$ cat config.mk
export PLATFORM = ihp-sg13g2
export DESIGN_NAME = parity_stream_accum
export DESIGN_NICKNAME = d
export VERILOG_FILES = /design/src/rtl/parity_pkg.sv /design/src/rtl/parity_reduce.sv /design/src/rtl/parity_stream_accum.sv
export SDC_FILE = /design/constraint.sdc
export NUM_CORES = 1
export LEC_CHECK = 0
export BUFFER_PORTS_ARGS = -buffer_cell sg13g2_buf_1
export CAP_MARGIN = 40
export CORE_MARGIN = 18
export CORE_UTILIZATION = 54
export CTS_BUF_LIST = sg13g2_buf_4 sg13g2_buf_8 sg13g2_buf_16
export DETAILED_ROUTE_END_ITERATION = 6
export PLACE_DENSITY = 0.81
export SETUP_SLACK_MARGIN = 0.1
export SYNTH_ARGS = -nofsm -noshare
export SYNTH_HDL_FRONTEND = slang
export SYNTH_SLANG_ARGS = --single-unit
$ cat constraint.sdc
create_clock -name clk -period 1.6 [get_ports clk]
set_input_delay 0.32 -clock clk [delete_from_list [all_inputs] [get_ports clk]]
set_output_delay 0.32 -clock clk [all_outputs]
set_load 0.1 [all_outputs]
$ cat src/rtl/parity_pkg.sv
// Shared types for the framed parity accumulator: FSM state encoding and counter sizing.
package parity_pkg;
  typedef enum logic [1:0] {S_IDLE, S_ACCUM, S_HOLD} state_t;

  function automatic int f_cnt_w(input int max);
    return $clog2(max + 1);
  endfunction
endpackage

$ cat src/rtl/parity_reduce.sv
// Combinational XOR reduction of one WIDTH-bit word to its parity bit.
module parity_reduce #(
  parameter int WIDTH = 16
) (
  input  logic [WIDTH-1:0] i_data,
  output logic             o_parity
);
  assign o_parity = ^i_data;
endmodule

$ cat src/rtl/parity_stream_accum.sv
// Framed streaming parity accumulator: XORs word parities over a frame, then holds one
// result on a valid/ready output. Optional expected-parity check under PARITY_CHECK_EN.
module parity_stream_accum
  import parity_pkg::*;
#(
  parameter  int WIDTH     = 16,
  parameter  int MAX_WORDS = 64,
  localparam int CNT_W     = f_cnt_w(MAX_WORDS)
) (
  input  logic             clk,
  input  logic             rst,
  input  logic [WIDTH-1:0] in_data,
  input  logic             in_valid,
  input  logic             in_last,
  output logic             in_ready,
  input  logic             odd_mode,
`ifdef PARITY_CHECK_EN
  input  logic             exp_parity,
  output logic             out_err,
`endif
  output logic             out_valid,
  input  logic             out_ready,
  output logic             out_parity,
  output logic [CNT_W-1:0] out_words,
  output logic             out_trunc
);
  localparam logic [CNT_W-1:0] MAX_CNT = CNT_W'(MAX_WORDS);

  state_t           r_state;
  logic             r_acc, r_odd, r_in_ready, r_out_valid, r_parity, r_trunc;
  logic [CNT_W-1:0] r_cnt, r_words;
`ifdef PARITY_CHECK_EN
  logic             r_err;
`endif

  logic             w_wpar, w_beat, w_first, w_close, w_acc_nxt, w_odd_nxt, w_par_nxt;
  logic [CNT_W-1:0] w_cnt_nxt;

  parity_reduce #(.WIDTH(WIDTH)) u_reduce (
    .i_data   (in_data),
    .o_parity (w_wpar)
  );

  // First beat of a frame reloads the accumulator and latches the parity sense.
  assign w_beat    = in_valid && r_in_ready;
  assign w_first   = (r_state == S_IDLE);
  assign w_acc_nxt = w_first ? w_wpar : (r_acc ^ w_wpar);
  assign w_odd_nxt = w_first ? odd_mode : r_odd;
  assign w_cnt_nxt = w_first ? CNT_W'(1) : (r_cnt + CNT_W'(1));
  assign w_close   = in_last || (w_cnt_nxt == MAX_CNT);
  assign w_par_nxt = w_acc_nxt ^ w_odd_nxt;

  always_ff @(posedge clk) begin
    if (rst) begin
      r_state     <= S_IDLE;
      r_acc       <= 1'b0;
      r_odd       <= 1'b0;
      r_cnt       <= '0;
      r_in_ready  <= 1'b1;
      r_out_valid <= 1'b0;
      r_parity    <= 1'b0;
      r_words     <= '0;
      r_trunc     <= 1'b0;
`ifdef PARITY_CHECK_EN
      r_err       <= 1'b0;
`endif
    end else begin
      case (r_state)
        S_IDLE, S_ACCUM: begin
          if (w_beat) begin
            r_acc <= w_acc_nxt;
            r_odd <= w_odd_nxt;
            r_cnt <= w_cnt_nxt;
            if (w_close) begin
              r_state     <= S_HOLD;
              r_in_ready  <= 1'b0;
              r_out_valid <= 1'b1;
              r_parity    <= w_par_nxt;
              r_words     <= w_cnt_nxt;
              r_trunc     <= !in_last;
`ifdef PARITY_CHECK_EN
              r_err       <= w_par_nxt ^ exp_parity;
`endif
            end else begin
              r_state <= S_ACCUM;
            end
          end
        end
        S_HOLD: begin
          // No bypass: the pop cycle itself never accepts a new beat.
          if (out_ready) begin
            r_state     <= S_IDLE;
            r_acc       <= 1'b0;
            r_cnt       <= '0;
            r_in_ready  <= 1'b1;
            r_out_valid <= 1'b0;
            r_parity    <= 1'b0;
            r_words     <= '0;
            r_trunc     <= 1'b0;
`ifdef PARITY_CHECK_EN
            r_err       <= 1'b0;
`endif
          end
        end
        default: r_state <= S_IDLE;
      endcase
    end
  end

  assign in_ready   = r_in_ready;
  assign out_valid  = r_out_valid;
  assign out_parity = r_parity;
  assign out_words  = r_words;
  assign out_trunc  = r_trunc;
`ifdef PARITY_CHECK_EN
  assign out_err    = r_err;
`endif
endmodule

==> results.yml <==
outcome:
  status: "complete, no violations"
job:
  drv_cap: 0
layout:
  drive_gt1_share_pct: 5.634
  multiInputGateArea_um2: 1159
  area_growth_pct: 21.01
  fin_nets: 235
  n_antenna_cell: 0
  n_fill_cell: 215
  ff_latch_area_um2: 1080
yosys:
  syn_inst: 149
  synth_seq_cells: 22
  synth_area_leaders: "dfrbpq_1 46%, xnor2_1 11%, a21oi_1 7.4%, nand2_1 6.2%, nand3_1 3.9%"
  seq_area_frac_synth_pct: 46.23
  yosys.area.top_type: "dfrbpq_1"
  netlist_area_um2: 2332
  synth_top_area_share_pct: 46.23
  syn_avg_cell_area_um2: 15.65
  post_synth_num_cell_types: 26
  synth_warnings: 1
floorplan:
  fp.dieW_um: 101.7
  dieArea_um2: 10340
  die_h_um: 101.7
  start_util_pct: 55.58
  placementRows: 17
  io_pins: 33
  core_um2: 4195
  n_tap_cell: 0
power:
  pwr-share-clk_pct: 19.3
  sw_frac_of_total_pct: 22.37
  seqPwrFrac_pct: 63.0
  power_frac_comb_pct: 17.7
  leakage_uw: 0.09702
  power_density_nw_per_um2: 443.7
  internal_power_uw: 971.7
  power_switching_uw: 280.0
  ir_drop_mv: 2.721
sta:
  hold_ws_ps: 298.2
  finClkSkew_ps: 7.835
  finalHoldViolCount: 0
  maxSlewViolCount: 0
  tightestPinTransition_ps: 424.3
  setup_viol: 0
  tns_ps: 0
  relSlewSlack_pct: 83.08
  post-route-period-util_pct: 88.38
  drv_fanout: 0
  period_minus_slack_ps: 1414
  rsz0062_at_grt: "false"
  fmax_mhz: 707.2
setup_path:
  critPathKind: "flop to flop"
  worstPathMaxFanout: 8
  cp_cell_sequence: "nand4_1 -> nor3_2 -> a21oi_2 -> or2_1 -> buf_1 -> nand2_1 -> a21oi_1"
  worstRegToRegCells: 7
  critPathArrivalTime_ps: 1480
  cp-endpoint: "out_valid"
  critPathRequiredTime_ps: 1660
  rrSetupSlack_ps: 190
  reg2reg_to: "out_valid"
  worstSetupStartpoint: "r_cnt[1]"
  slowest_stage: "dfrbpq_1"
  worst_setup_path_end_kind: "flop"
  critPathMaxStageDelay_ps: 250
  start_kind: "flop"
  reg2reg_from: "r_cnt[1]"
global_routing:
  gr-total-overflow: 0
  antenna_found_initial: 0
  use_metal3_pct: 8.741
  grt_pass1_vias: 1170
  grt_max_degree: 9
  grt_pass1_wl_um: 7135
  use_metal4_pct: 0
  busiest_layer: "Metal2"
  grtUsagemetal2_pct: 17.61
  grt_usage_pct: 6.276
routing:
  drt_first_pass_iters: 4
  ant_nets: 0
  dr_total_vias: 1133
  routed_wl_um: 4323
  drtIter0Drc: 77
  wl_per_cell_um: 20.30
  drc_errors: 0
  vias_per_cell: 5.319
clock_network:
  clkTransAtPathRegs_ps: 40
  clockBufferDepth: 2
  root_buffer: "buf_4"
  cts.hold.buffers_added: 0
  cts_buffers: 5
  cts_sinks: 22
  tritoncts: "built"
  cts_max_level: 2
  clk-insertion-delay-late_ps: 200
placed_design:
  dp_hpwl_um: 3567
  io_buffers: 32
  place_congestion: 0.5478
worst_hold_path:
  hold_class: "flop to flop"
==> metal layers <==
metal / share of wire (%) / wire length (um)
Metal4: 4.3 / 188
Metal5: 0 / 0
Metal3: 41 / 1791
Metal2: 54 / 2343
==> worst min-delay path by stage <==
stage,start,end,cells after the start
global route,out_parity,out_parity,2
detailed placement,out_words[3],out_words[3],2
floorplan,r_odd,r_odd,2
CTS,out_words[3],out_words[3],2
finish,out_parity,out_parity,2
global placement,out_parity,out_parity,2
==> cell type report <==
class | count | area share [%]
Multi-Input combinational cell | 114 | 41.09
Sequential cell | 22 | 38.26
Timing Repair Buffer | 43 | 11.06
Tie cell | 22 | 5.659
Clock buffer | 5 | 2.572
Inverter | 5 | 0.9646
Clock inverter | 2 | 0.3859
==> synth_stat cells <==
library cell	number
nor2b_1	2
buf_2	1
xor2_1	4
o21ai_1	9
tiehi	1
mux2_1	2
xnor2_1	18
nor3_2	1
dfrbpq_1	22
a21oi_1	19
a21oi_2	3
nand2_1	20
and2_1	3
nor2_1	9
nor2_2	2
inv_1	5
buf_4	1
nand4_1	2
nand2b_1	2
and3_1	1
buf_1	5
nand3_1	10
a22oi_1	1
nor3_1	3
or2_1	2
nand3b_1	1
==> timing repair <==
| action | in CTS | in global routing |
|---|---|---|
| setup buffers | 0 | 1 |
| gates resized for setup | 0 | 1 |
| endpoints found under the setup margin | 0 | 8 |
==> layout by cell type, fill, tap and decap left out <==
cell type	count
a21oi_1	19
a21oi_2	3
a22oi_1	1
and2_1	3
and3_1	1
buf_1	43
buf_4	5
dfrbpq_1	21
dfrbpq_2	1
inv_1	7
mux2_1	2
nand2_1	20
nand2b_1	2
nand3_1	10
nand3b_1	1
nand4_1	2
nor2_1	9
nor2_2	2
nor2b_1	2
nor3_1	3
nor3_2	1
o21ai_1	9
or2_1	2
tiehi	22
xnor2_1	18
xor2_1	4
==> worst max-delay path, delay by kind of cell (launching register included) <==
kind | cells | cell delay [ps]
compound gates | 2 | 220
buf+inv | 1 | 160
flops | 1 | 250
simple gates | 4 | 660
==> sequential cells by signal, summed over array words and instances (netlist names) <==
name	flops
r_cnt	7
out_valid	1
out_trunc	1
in_ready	1
out_words	7
out_parity	1
r_state	2
r_odd	1
r_acc	1
==> power groups by stage <==
stage               clock network, uW  registers (uW)  logic, uW
floorplan                           0             837        130
global placement                    0             796        214
detailed placement                  0             797        220
CTS                               245             788        222
global route                      267             790        245
finish                            241             789        222
==> kinds of logic (layout without fill, tap and decap cells) <==
| group | Yosys count | in the layout | synth area share, % |
|---|---|---|---|
| multiplexers | 2 | 2 | 1.556 |
| AND/OR/NAND/NOR | 58 | 58 | 21.25 |
| AO/OA/AOI/OAI | 32 | 32 | 13.23 |
| other | 1 | 22 | 0.3113 |
| flip-flops | 22 | 22 | 46.23 |
| buffers and inverters | 12 | 55 | 3.735 |
| XOR/XNOR | 22 | 22 | 13.70 |
==> per-stage QoR <==
step	utilization, %	instances	power (uW)	instance area (um2)	worst slack, ps
4_1_cts	67.04	212	1255	2812	175.4
5_1_grt	67.26	213	1303	2821	73.10
3_3_place_gp	65.05	205	1010	2729	274.2
6_report	67.26	213	1252	2821	186.0
3_5_place_dp	65.05	205	1017	2729	196.2
2_1_floorplan	-	170	967.6	2484	228.2
(Power assumes the default switching activity.)
